### config.mk
export PLATFORM = ihp-sg13g2
export DESIGN_NAME = mlp_layer_sequencer
export DESIGN_NICKNAME = d
export VERILOG_FILES = /design/src/rtl/mlp_pkg.sv /design/src/rtl/mlp_act_sat.sv /design/src/rtl/mlp_layer_sequencer.sv
export SDC_FILE = /design/constraint.sdc
export NUM_CORES = 1
export LEC_CHECK = 0
export BUFFER_PORTS_ARGS = -buffer_cell sg13g2_buf_2
export CAP_MARGIN = 20
export CORE_MARGIN = 22
export CORE_UTILIZATION = 56
export CTS_BUF_LIST = sg13g2_buf_8
export DETAILED_ROUTE_END_ITERATION = 10
export PLACE_DENSITY = 0.88
export SLEW_MARGIN = 40
export SYNTH_ARGS = -nofsm -noshare
export SYNTH_HDL_FRONTEND = slang
export SYNTH_SLANG_ARGS = --single-unit
### constraint.sdc
create_clock -name clk -period 2.6 [get_ports clk]
set_input_delay 0.52 -clock clk [delete_from_list [all_inputs] [get_ports clk]]
set_output_delay 0.52 -clock clk [all_outputs]
set_load 0.05 [all_outputs]
### src/rtl/mlp_pkg.sv
// Shared types and defaults for the MLP layer sequencer and its activation block.
package mlp_pkg;

  typedef enum logic [2:0] {
    IDLE  = 3'd0,
    CLEAR = 3'd1,
    ISSUE = 3'd2,
    DRAIN = 3'd3,
    WRITE = 3'd4,
    DONE  = 3'd5
  } state_t;

  localparam int DATA_W_DEF    = 16;
  localparam int ACC_W_DEF     = 32;
  localparam int FRAC_BITS_DEF = 8;

  localparam logic signed [15:0] SAT_MAX_DEF = 16'sh7FFF;
  localparam logic signed [15:0] SAT_MIN_DEF = 16'sh8000;

  // Address width that stays at least one bit for single-entry memories.
  function automatic int addr_w(input int n);
    return (n > 1) ? $clog2(n) : 1;
  endfunction

endpackage

### src/rtl/mlp_act_sat.sv
// Rescale, saturate and activate one accumulator value.
// Optional ReLU selected by macro MLP_SEQ_RELU_EN.
module mlp_act_sat
  import mlp_pkg::*;
#(
  parameter int DATA_W    = DATA_W_DEF,
  parameter int ACC_W     = ACC_W_DEF,
  parameter int FRAC_BITS = FRAC_BITS_DEF
) (
  input  logic signed [ACC_W-1:0]  acc,
  output logic signed [DATA_W-1:0] res
);

  localparam logic signed [ACC_W-1:0] MAX_V = {{(ACC_W-DATA_W+1){1'b0}}, {(DATA_W-1){1'b1}}};
  localparam logic signed [ACC_W-1:0] MIN_V = {{(ACC_W-DATA_W+1){1'b1}}, {(DATA_W-1){1'b0}}};

  logic signed [ACC_W-1:0]  shifted;
  logic signed [DATA_W-1:0] sat;

  always_comb begin
    shifted = acc >>> FRAC_BITS;
    if (shifted > MAX_V) begin
      sat = MAX_V[DATA_W-1:0];
    end else if (shifted < MIN_V) begin
      sat = MIN_V[DATA_W-1:0];
    end else begin
      sat = shifted[DATA_W-1:0];
    end
`ifdef MLP_SEQ_RELU_EN
    if (sat[DATA_W-1]) begin
      res = '0;
    end else begin
      res = sat;
    end
`else
    res = sat;
`endif
  end

endmodule

### src/rtl/mlp_layer_sequencer.sv
// Sequences one fully-connected layer over an external MAC, memories and output buffer.
// Activation is linear unless macro MLP_SEQ_RELU_EN is defined (see mlp_act_sat).
module mlp_layer_sequencer
  import mlp_pkg::*;
#(
  parameter int N_IN      = 4,
  parameter int N_OUT     = 4,
  parameter int DATA_W    = DATA_W_DEF,
  parameter int ACC_W     = ACC_W_DEF,
  parameter int FRAC_BITS = FRAC_BITS_DEF,
  localparam int XW = addr_w(N_IN),
  localparam int WW = addr_w(N_IN * N_OUT),
  localparam int OW = addr_w(N_OUT)
) (
  input  logic              clk,
  input  logic              reset,
  input  logic              start,
  output logic              busy,
  output logic              finished,
  output logic [XW-1:0]     x_addr,
  output logic [WW-1:0]     w_addr,
  output logic              mac_clr,
  output logic              mac_en,
  input  logic [ACC_W-1:0]  mac_acc,
  output logic              out_we,
  output logic [OW-1:0]     out_addr,
  output logic [DATA_W-1:0] out
);

  state_t state, next_state;

  logic              last_i;
  logic              last_j;
  logic [WW-1:0]     w_base;
  logic [DATA_W-1:0] act_val;
  logic [DATA_W-1:0] out_hold;

  // x_addr doubles as the input index and out_addr as the neuron index
  assign last_i = (x_addr == XW'(N_IN - 1));
  assign last_j = (out_addr == OW'(N_OUT - 1));
  assign w_base = WW'(out_addr * N_IN);

  mlp_act_sat #(
    .DATA_W    (DATA_W),
    .ACC_W     (ACC_W),
    .FRAC_BITS (FRAC_BITS)
  ) u_act (
    .acc (mac_acc),
    .res (act_val)
  );

  // The live activation is visible during the write strobe, then held.
  assign out = out_we ? act_val : out_hold;

  always_ff @(posedge clk or posedge reset) begin
    if (reset) begin
      state <= IDLE;
    end else begin
      state <= next_state;
    end
  end

  always_comb begin
    next_state = state;
    case (state)
      IDLE:    if (start) next_state = CLEAR;
               else       next_state = IDLE;
      CLEAR:   next_state = ISSUE;
      ISSUE:   if (last_i) next_state = DRAIN;
               else        next_state = ISSUE;
      DRAIN:   next_state = WRITE;
      WRITE:   if (last_j) next_state = DONE;
               else        next_state = CLEAR;
      DONE:    next_state = IDLE;
      default: next_state = IDLE;
    endcase
  end

  // Control strobes are registered from the next state so they align with it.
  always_ff @(posedge clk or posedge reset) begin
    if (reset) begin
      busy     <= 1'b0;
      finished <= 1'b0;
      mac_clr  <= 1'b0;
      mac_en   <= 1'b0;
      out_we   <= 1'b0;
      x_addr   <= '0;
      w_addr   <= '0;
      out_addr <= '0;
      out_hold <= '0;
    end else begin
      busy    <= (next_state != IDLE);
      mac_clr <= (next_state == CLEAR);
      mac_en  <= (state == ISSUE);
      out_we  <= (next_state == WRITE);
      if (state == IDLE && start) begin
        finished <= 1'b0;
      end else if (next_state == DONE) begin
        finished <= 1'b1;
      end
      case (state)
        IDLE: begin
          if (start) out_addr <= '0;
        end
        CLEAR: begin
          x_addr <= '0;
          w_addr <= w_base;
        end
        ISSUE: begin
          if (!last_i) begin
            x_addr <= x_addr + XW'(1);
            w_addr <= w_addr + WW'(1);
          end
        end
        WRITE: begin
          out_hold <= act_val;
          if (!last_j) out_addr <= out_addr + OW'(1);
        end
        default: ;
      endcase
    end
  end

endmodule

== After elaboration in Yosys (flattened, before gate mapping) ==
Cells that the tools add are included.

* Register bits: 32
* Input port bits: 35
* Output and inout port bits: 29
* Logic and storage cells: 51

* Add/subtract/negate cells: 3
* Magnitude comparators: 2
* Equality and inequality tests: 12
* Multiplexer cells: 16
* Reductions and logical operators: 8

{| class="wikitable"
|+ Operators by type and width
! operator !! count
|-
| $mux 16 || 3
|-
| $gt 24x16->1 const B || 1
|-
| $lt 24x16->1 const B || 1
|-
| $pmux 3 s5 || 1
|-
| $eq 3x3->1 const B || 3
|-
| $pmux 2 s2 || 2
|-
| $pmux 4 s2 || 1
|-
| $eq 3x1->1 const B || 2
|-
| $eq 3x2->1 const B || 2
|-
| $mux 2 || 3
|-
| $ne 2x2->1 const B || 3
|-
| $reduce_bool 2->1 || 3
|-
| $add 2x1->2 const B || 2
|-
| $add 4x1->4 const B || 1
|-
| $eq 2x2->1 const B || 2
|-
| $mux 1 || 4
|-
| $mux 4 || 1
|-
| $logic_not 3->1 || 1
|-
| $mux 3 || 1
|-
| $reduce_and 3->1 || 1
|-
| $reduce_bool 3->1 || 1
|-
| $reduce_and 2->1 || 1
|-
| $logic_and 1x1->1 || 1
|}

== Longest topological paths before layout ==
Gate-level depths: netlist of run 1.

* Word-level depth: 6
* Depth in mapped cells: 7
* Depth with buffers taken out: 4

== Modules after synthesis ==
From an unflattened synthesis of run 1, not the netlist that was laid out.

* Cells, all modules: 198
* Area, all modules: 3573.6 um^2

{| class="wikitable"
|+ By module, submodules not included
! module !! times used !! cells an instance !! area an instance (um^2) !! seq. area each (um^2)
|-
| mlp_layer_sequencer || 1 || 140 || 2911.9 || 1567.6
|-
| mlp_act_sat || 1 || 58 || 661.7 || 0.0
|}

== Least setup slack after synthesis of run 1 ==
OpenSTA, ideal clock, no wires.

* Path type: input -> output
* Start point: in mac_acc[26]
* End point: out out[10]
* Arrival: 1.384 ns
* Required time: 2.080 ns
* Path slack: 0.696 ns
* Stages on the path: 6
* Path buffers: 2
* Cell sequence: nand4_1 -> o21ai_1 -> buf_2 -> buf_2 -> o21ai_1 -> a21oi_1

* Longest elaborated chain between the ends: 4
* Elaborated cells between the ends (all ways): 5
* Classes of those cells: 2 x order compare; 3 x mux

{| class="wikitable"
|+ RTL lines
! item !! line !! RTL
|-
| start, declared || mlp_layer_sequencer.sv:24 || <nowiki>input logic [ACC_W-1:0] mac_acc,</nowiki>
|-
| $lt 24x16->1 || mlp_act_sat.sv:24 || <nowiki>end else if (shifted < MIN_V) begin</nowiki>
|-
| $mux 16 || mlp_act_sat.sv:24 ||
|-
| $mux 16 (*) || mlp_act_sat.sv:22 || <nowiki>if (shifted > MAX_V) begin</nowiki>
|-
| $mux 16 (*) || mlp_layer_sequencer.sv:53 || <nowiki>assign out = out_we ? act_val : out_hold;</nowiki>
|-
| end, declared || mlp_layer_sequencer.sv:27 || <nowiki>output logic [DATA_W-1:0] out</nowiki>
|}

Mark *: on every way between the ends. The rest lies on a longest branch, timed or not.

== Final worst setup path of run 1 ==
* Start point: in mac_acc[23]
* End point: out out[4]

The elaborated chain is that of the path after synthesis.

==> reports/qor.txt, run 1 <==
status: complete, no violations
gr usage total: 0.0662
CTS resizes: 0
Die W: 118 um
CTS sink cnt: 32
r2r setup slk: 1290 ps
CTS Buf Count: 9
pins over their fanout limit: 0
required time of the critical path: 2080 ps
Max Slew Vio Count: 0
hold path start: out_hold[15]
routability congestion estimate: 0.590
DP HPWL: 5000 um
Leak: 118 nW
CTS clock-pin slew for the worst setup and hold paths: 20 ps
total core area: 5270 um2
Final period util: 0.806
VDD IR max: 3.74 mV
CTS tree: built
root buffer cell: buf_8
Pre-antenna DRT Iters: 5
Clock Tree Buf Depth: 2
Synthesized Nets: 228
RR Startpoint: state[1]
DIE AREA: 13,900 um2
CTS Hold Bufs: 0
Fin Setup TNS: 0 ps
first-pass GRT wire length: 9960 um
area delta synth->final: 23.6%
# nets final: 299
number of vias per cell: 6.03
sequential area share after synthesis: 0.515
Top Usage Layer GRT: Metal2
Worst Path Arrival: 1570 ps
clock skew: 1.53 ps
pin count of the biggest net entering global routing: 9
number of synthesized register bits: 32
Synthesis Warnings: 1
final hold vios: 0
DR DRC count: 0
htree depth: 3
num tapcells: 0
Setup violations, final: 0
Crit. Startpoint: mac_acc[23]
remaining global-route overflow: 0
Post-Route WL: 6400 um
CP startpoint kind: primary input
critical setup path kind: primary input to primary output
initial DRC count: 131
CP max FO: 8
Post-CTS Setup Bufs: 0
IO buf count: 55
initial antenna violation count: 0
drt wl/cell: 24.4 um
RSZ-0062 raised after global routing: no
Die H: 118 um
vias in the first global route: 1,541
ant diodes: 0
cell count after synthesis: 193
critical path endpoint category: primary output
Final Util: 0.713
Synth cell types: 25
Max Cap Viol: 0
synthesized area: 3040 um2
PwrDens: 663 nW/um2
Final min period: 2090 ps
FMAX: 477 MHz
Tot Pwr: 2.50 mW
Ports: 64
Slew @ Worst Pin: 297 ps
Initial Utilization: 0.577
Routed Antenna Nets: 0
Vias: 1,580
global routing usage on Metal2: 0.173
Metal4 Resource Use GR: 0
row count: 19
Metal3 usage in global routing: 0.101
fraction of layout cells with a size suffix above 1: 0.267
HP Class: flip-flop to flip-flop
relative slew slack: 0.882
Syn Area/Cell: 15.8 um2
later-pin clock latency in the skew report: 160 ps
## cells in the final DEF, fill, tap and decap left out, types with 6 or more instances in the layout
master	n
buf_2	55
inv_1	35
dfrbpq_1	32
a21oi_1	28
o21ai_1	25
buf_1	16
a221oi_1	15
buf_8	9
nor4_1	6
and2_1	6
## routing by layer
layer,routed length [um],share of wire
Metal5,0,0
Metal4,144,0.023
Metal3,2820,0.44
Metal2,3430,0.54
## registers in the layout, indices dropped and copies added, names as in the netlist
name	cells
state	3
x_addr	2
finished	1
out_addr	2
mac_en	1
out_hold	16
busy	1
w_addr	4
out_we	1
mac_clr	1
## critical path: stages
cell and delay [ps]:
buf_2 70, nor4_1 190, a21oi_1 150, nor2b_2 170, buf_1 210, a21oi_1 110, buf_2 150
## final cells by class
cell class	instances	area (um2)
flip-flops and latches	32	1570
multi-input cells	115	1180
fillers	253	1510
clock buffers	9	212
repair buffers	71	615
inverters	35	191
## where the power goes
group          switching [mW]  internal (mW)  total (mW)
logic                   0.700          0.336        1.04
registers               0.106          0.972        1.08
clock network           0.129          0.253       0.382
total                   0.934           1.56        2.50
## worst paths after layout
path,endpoint,depth (start not counted)
worst max register to register,out_hold[6],5
max in group asynchronous,mac_clr,4
worst min register to register,out_hold[15],2
min in group asynchronous,out_hold[4],2
worst min-delay path,out_hold[15],2
worst max-delay path,out[4],7
## cell families (layout without fill, tap and decap cells)
group / count (synthesis) / count (layout) / share of synthesized area
compound gates: 72 / 72 / 0.244
buf+inv: 46 / 115 / 0.0983
flops: 32 / 32 / 0.515
mux: 2 / 2 / 0.0119
simple gates: 41 / 41 / 0.131
## synth_stat cells (all sizes together)
| master | n | share of area |
|---|---|---|
| nor3 | 2 | 0.0083 |
| a22oi | 3 | 0.011 |
| and2 | 6 | 0.018 |
| nand2 | 6 | 0.015 |
| nand3 | 2 | 0.0060 |
| a21oi | 28 | 0.083 |
| inv | 35 | 0.063 |
| nor2b | 2 | 0.0083 |
| o21ai | 25 | 0.074 |
| buf | 11 | 0.036 |
| a21o | 1 | 0.0042 |
| a221oi | 15 | 0.072 |
| nor4 | 6 | 0.021 |
| dfrbpq | 32 | 0.51 |
| nor2 | 6 | 0.017 |
| or3 | 2 | 0.0083 |
| or2 | 2 | 0.0060 |
| nand4 | 2 | 0.0072 |
| mux2 | 2 | 0.012 |
| nand2b | 5 | 0.015 |
## through the flow
stage / worst slack [ps] / hold WS, ps / instances / instance area, um2
floorplan: 696 / 262 / 193 / 3040
global placement: 562 / 273 / 253 / 3550
detailed placement: 522 / 282 / 253 / 3550
CTS: 516 / 290 / 262 / 3760
global route: 404 / 303 / 262 / 3760
finish: 506 / 286 / 262 / 3760
Power figures use the tool's default switching activity.
==> run 2, diff against run 1 <==
- CORE_UTILIZATION: 56 -> 52
- PLACE_DENSITY: 0.88 -> 0.83
- clock period: 2.6 -> 2 ns (I/O delays scaled with it)
==> reports/qor.txt, run 2 (same netlist as run 1, synthesis figures left out) <==
status: complete, no violations
htree depth: 3 (unchanged)
remaining global-route overflow: 0 (unchanged)
drt wl/cell: 24.6 um (+0.63%)
RSZ-0062 raised after global routing: no
WL Metal4: 68 um (-53%)
Post-Route WL: 6460 um (+1.0%)
Initial Utilization: 0.528 (-0.0496)
# nets final: 300 (+0.33%)
gr usage total: 0.0629 (-0.00329)
Tot Pwr: 3.26 mW (+31%)
FMAX: 563 MHz
Post-CTS Setup Bufs: 0 (unchanged)
Die H: 121 um (+2.4%)
r2r setup slk: 590 ps (-700 ps)
Max Cap Viol: 0 (unchanged)
CTS tree: built
initial antenna violation count: 0 (unchanged)
number of vias per cell: 5.94 (-1.5%)
WHS: 288 ps (+1.81 ps)
Leak: 148 nW (+25%)
area delta synth->final: 24.5%
HP Class: flip-flop to flip-flop
clock skew: 1.38 ps (-0.152 ps)
Max Slew Vio Count: 0 (unchanged)
R2R Path End: out_hold[13]
relative slew slack: 0.896 (+0.0145)
num tapcells: 0 (unchanged)
Vias: 1,563 (-1.1%)
later-pin clock latency in the skew report: 170 ps (about the same)
root buffer cell: buf_8
Final period util: 0.888
Die W: 121 um (+2.4%)
Ports: 64 (unchanged)
DR DRC count: 0 (unchanged)
VDD IR max: 6.75 mV (+80%)
CTS sink cnt: 32 (unchanged)
Pre-antenna DRT Iters: 4 (-1)
DIE AREA: 14,500 um2 (+4.8%)
CTS Buf Count: 9 (unchanged)
CP max FO: 8 (unchanged)
CTS resizes: 0 (unchanged)
DP HPWL: 5020 um (+0.42%)
routability congestion estimate: 0.536 (-9.2%)
pins over their fanout limit: 0 (unchanged)
CTS clock-pin slew for the worst setup and hold paths: 20 ps (about the same)
Setup violations, final: 0 (unchanged)
required time of the critical path: 1600 ps (-480 ps)
IO buf count: 55 (unchanged)
CTS Hold Bufs: 0 (unchanged)
Final Util: 0.657 (-0.0565)
Slew @ Worst Pin: 260 ps (-36.4 ps)
Worst setup endpoint: out[6]
Fin Setup TNS: 0 ps (unchanged)
RR Startpoint: state[0]
final hold vios: 0 (unchanged)
initial DRC count: 109 (-17%)
total core area: 5770 um2 (+9.4%)
Reg2Reg Depth: 6 (+1)
WL Metal3: 2790 um (-1.3%)
Crit. Startpoint: mac_acc[27]
most flop-heavy register: out_hold
PwrDens: 860 nW/um2 (+30%)
Worst Path Arrival: 1380 ps (-190 ps)
pin count of the biggest net entering global routing: 9 (unchanged)
Final min period: 1780 ps
critical setup path kind: primary input to primary output
ant diodes: 0 (unchanged)
fraction of layout cells with a size suffix above 1: 0.278 (+0.0104)
first-pass GRT wire length: 9830 um (-1.3%)
Routed Antenna Nets: 0 (unchanged)
Clock Tree Buf Depth: 2 (unchanged)
Fill cells: 295 (+17%)
leading cell type in the layout, fill and taps excluded: buf_2
DRT Metal2 WL: 3610 um (+5.2%)
biggest regs: out_hold (16), w_addr (4), state (3)
Largest register FFs: 16 (unchanged)
vias in the first global route: 1,562 (+1.4%)
most frequent cells in the layout: buf_2, inv_1, dfrbpq_1, a21oi_1, o21ai_1
critical path endpoint category: primary output
CP startpoint kind: primary input
row count: 20 (+1)
==> run 2: cell types whose count changed in the layout (fill, tap and decap cells not counted) <==
cell   previous run  this run
buf_2            55        57
buf_8             9        10
buf_1            16        14
==> run 2: how the worst min path moves through the flow <==
stage                     slack (ps)    startpoint  cells after the start            to
after floorplan                  260  out_hold[15]                      2  out_hold[15]
after global placement           280  out_hold[15]                      2  out_hold[15]
after detailed placement         280  out_hold[15]                      2  out_hold[15]
after CTS                        290  out_hold[15]                      2  out_hold[15]
after global routing             300  out_hold[15]                      2  out_hold[15]
final                            290  out_hold[15]                      2  out_hold[15]
==> run 2: cell type report <==
| class | count | area [um2] | share of cell area |
|---|---|---|---|
| flip-flops and latches | 32 | 1570 | 0.414 |
| clock buffers | 9 | 212 | 0.0560 |
| repair buffers | 72 | 642 | 0.169 |
| multi-input cells | 115 | 1180 | 0.311 |
| inverters | 35 | 191 | 0.0503 |
==> run 2: through the flow <==
stage | instances | cell area (um2) | setup slack [ps]
after floorplan | 193 | 3040 | 336
after global placement | 254 | 3580 | 275
after detailed placement | 254 | 3580 | 217
after CTS | 263 | 3790 | 205
after global routing | 263 | 3790 | 139
final | 263 | 3790 | 224
==> run 2: worst max-delay path: stages <==
cell,delay [ps]
buf_2,60
nor4_1,190
a21oi_1,160
nor2b_2,210
buf_8,140
a21oi_1,70
buf_2,150
==> run 2: layer usage <==
metal | vias up | GRT usage | part of all wire
Metal5 | - | 0 | 0
Metal4 | 0 | 0 | 0.011
Metal3 | 23 | 0.0929 | 0.43
Metal2 | 697 | 0.169 | 0.56
Metal1 | 843 | - | -
==> run 2: report_power, final <==
part	internal [mW]	switching (mW)
Sequential	1.26	0.136
Combinational	0.444	0.915
Clock	0.329	0.172
==> run 3, diff against run 2 <==
- CORE_UTILIZATION: 52 -> 40
- PLACE_DENSITY: 0.83 -> 0.66
- TNS_END_PERCENT: not set -> 30
==> reports/qor.txt, run 3 (same netlist as run 1, synthesis figures left out) <==
area taken by flip-flops and latches: 1570 um2 (unchanged)
CTS tree: built
CTS Hold Bufs: 0 (unchanged)
area delta synth->final: 24.1%
final instance area: 3780 um2 (-0.34%)
drt wl/cell: 24.0 um (-2.5%)
Worst Path Arrival: 1320 ps (-60 ps)
Setup violations, final: 0 (unchanged)
FMAX: 583 MHz (+3.5%)
CTS resizes: 0 (unchanged)
IO buf count: 55 (unchanged)
Hold Path End: finished
remaining global-route overflow: 0 (unchanged)
DP HPWL: 5070 um (+0.98%)
CP top delay family: buffers and inverters
Routed Antenna Nets: 0 (unchanged)
first-pass GRT wire length: 10,000 um (+2.1%)
PwrDens: 859 nW/um2 (about the same)
fraction of layout cells with a size suffix above 1: 0.265 (-0.0124)
Die W: 131 um (+8.9%)
Max Cap Viol: 0 (unchanged)
Final period util: 0.858 (-0.0300)
initial antenna violation count: 0 (unchanged)
RR Startpoint: state[1]
number of vias per cell: 5.77 (-2.9%)
Reg2Reg Depth: 5 (-1)
Initial Utilization: 0.421 (-0.106)
CTS sink cnt: 32 (unchanged)
DRT Metal2 WL: 3210 um (-11%)
most frequent cells in the layout: buf_2, inv_1, dfrbpq_1, a21oi_1, o21ai_1
Post-Route WL: 6320 um (-2.1%)
most flop-heavy register: out_hold
highest routed layer: Metal4
initial DRC count: 93 (-15%)
WL Metal3: 3040 um (+9.1%)
CTS Buf Count: 9 (unchanged)
hold-critical path depth: 2 (unchanged)
biggest regs: out_hold (16), w_addr (4), state (3)
gr usage total: 0.0520 (-0.0109)
r2r setup slk: 730 ps (+140 ps)
Leak: 233 nW (+58%)
WL Metal4: 71 um (+4.4%)
Largest register FFs: 16 (unchanged)
Die H: 131 um (+8.9%)
WP buf/inv: 3 (unchanged)
vias in the first global route: 1,600 (+2.4%)
CTS clock-pin slew for the worst setup and hold paths: 20 ps (about the same)
HP Class: flip-flop to flip-flop
row count: 22 (+10%)
total core area: 7220 um2 (+25%)
hold path start: finished
Fill cells: 439 (+49%)
Max Slew Vio Count: 0 (unchanged)
required time of the critical path: 1600 ps (about the same)
pin count of the biggest net entering global routing: 9 (unchanged)
Fin Setup TNS: 0 ps (unchanged)
CP max FO: 8 (unchanged)
ant diodes: 0 (unchanged)
Multi-input gate area: 1180 um2 (unchanged)
CP startpoint kind: primary input
final hold vios: 0 (unchanged)
DIE AREA: 17,200 um2 (+19%)
Slew @ Worst Pin: 302 ps (+41.4 ps)
VDD IR max: 8.96 mV (+33%)
# nets final: 301 (+0.33%)
Final min period: 1720 ps (-60.0 ps)
number of cells on the critical path: 7 (unchanged)
critical setup path kind: primary input to primary output
Critical Path, Cell by Cell: buf_2 -> nand4_1 -> o21ai_1 -> buf_1 -> o21ai_1 -> a21oi_1 -> buf_2
Slowest-stage cell, CP: buf_1
R2R Path End: out_hold[12]
later-pin clock latency in the skew report: 160 ps (about the same)
Post-CTS Setup Bufs: 0 (unchanged)
num tapcells: 0 (unchanged)
DR DRC count: 0 (unchanged)
leading cell type in the layout, fill and taps excluded: buf_2
htree depth: 3 (unchanged)
RSZ-0062 raised after global routing: no
Vias: 1,523 (-2.6%)
Clock Tree Buf Depth: 2 (unchanged)
pins over their fanout limit: 0 (unchanged)
area post-placement: 3570 um2 (-0.35%)
Ports: 64 (unchanged)
critical path endpoint category: primary output
Pre-antenna DRT Iters: 4 (unchanged)
status: complete, no violations
routability congestion estimate: 0.564 (+5.2%)
root buffer cell: buf_8
clock skew: 2.30 ps (+0.922 ps)
Largest stage delay, worst path: 210 ps (about the same)
relative slew slack: 0.880 (-0.0165)
run 3: cell count changes in the layout (fill, tap and decap cells not counted), sizes merged:
cell | before | now
buf | 81 | 82
run 3: worst max path at each step:
stage	startpoint	endpoint	slack, ps
floorplan	mac_acc[26]	out[10]	340
global placement	mac_acc[26]	out[5]	280
detailed placement	mac_acc[26]	out[0]	280
CTS	mac_acc[26]	out[0]	270
global route	mac_acc[26]	out[6]	160
finish	mac_acc[26]	out[0]	280
run 3: final cells by class:
cell class                 count  share of cell area
sequential                    32               0.415
multi-input combinational    115               0.312
timing repair buffer          73               0.167
clock buffer                   9              0.0562
inverter                      35              0.0504
run 3: metrics by stage:
step | util | worst slack [ps] | hold slack [ps] | instances | power [mW]
detailed placement | 0.493 | 284 | 287 | 255 | 2.77
CTS | 0.523 | 273 | 295 | 264 | 3.27
global placement | 0.493 | 282 | 280 | 255 | 2.76
finish | 0.523 | 284 | 296 | 264 | 3.25
global route | 0.523 | 164 | 314 | 264 | 3.41
floorplan | - | 336 | 262 | 193 | 2.38
run 3: tightest hold or removal path, cell delays in order, from the launching register on:
cell	delay [ps]
dfrbpq_1	180
a21oi_1	50
nor2_1	40
run 3: metal layers:
metal,vias to the layer above,GRT usage
Metal5,-,0
Metal3,17,0.0863
Metal1,841,-
Metal4,0,0
Metal2,665,0.126
run 3: report_power, final:
group	switching [mW]	internal, mW	total, mW
registers	0.129	1.26	1.39
logic	0.918	0.438	1.36
clock network	0.168	0.329	0.497
total	1.21	2.03	3.25
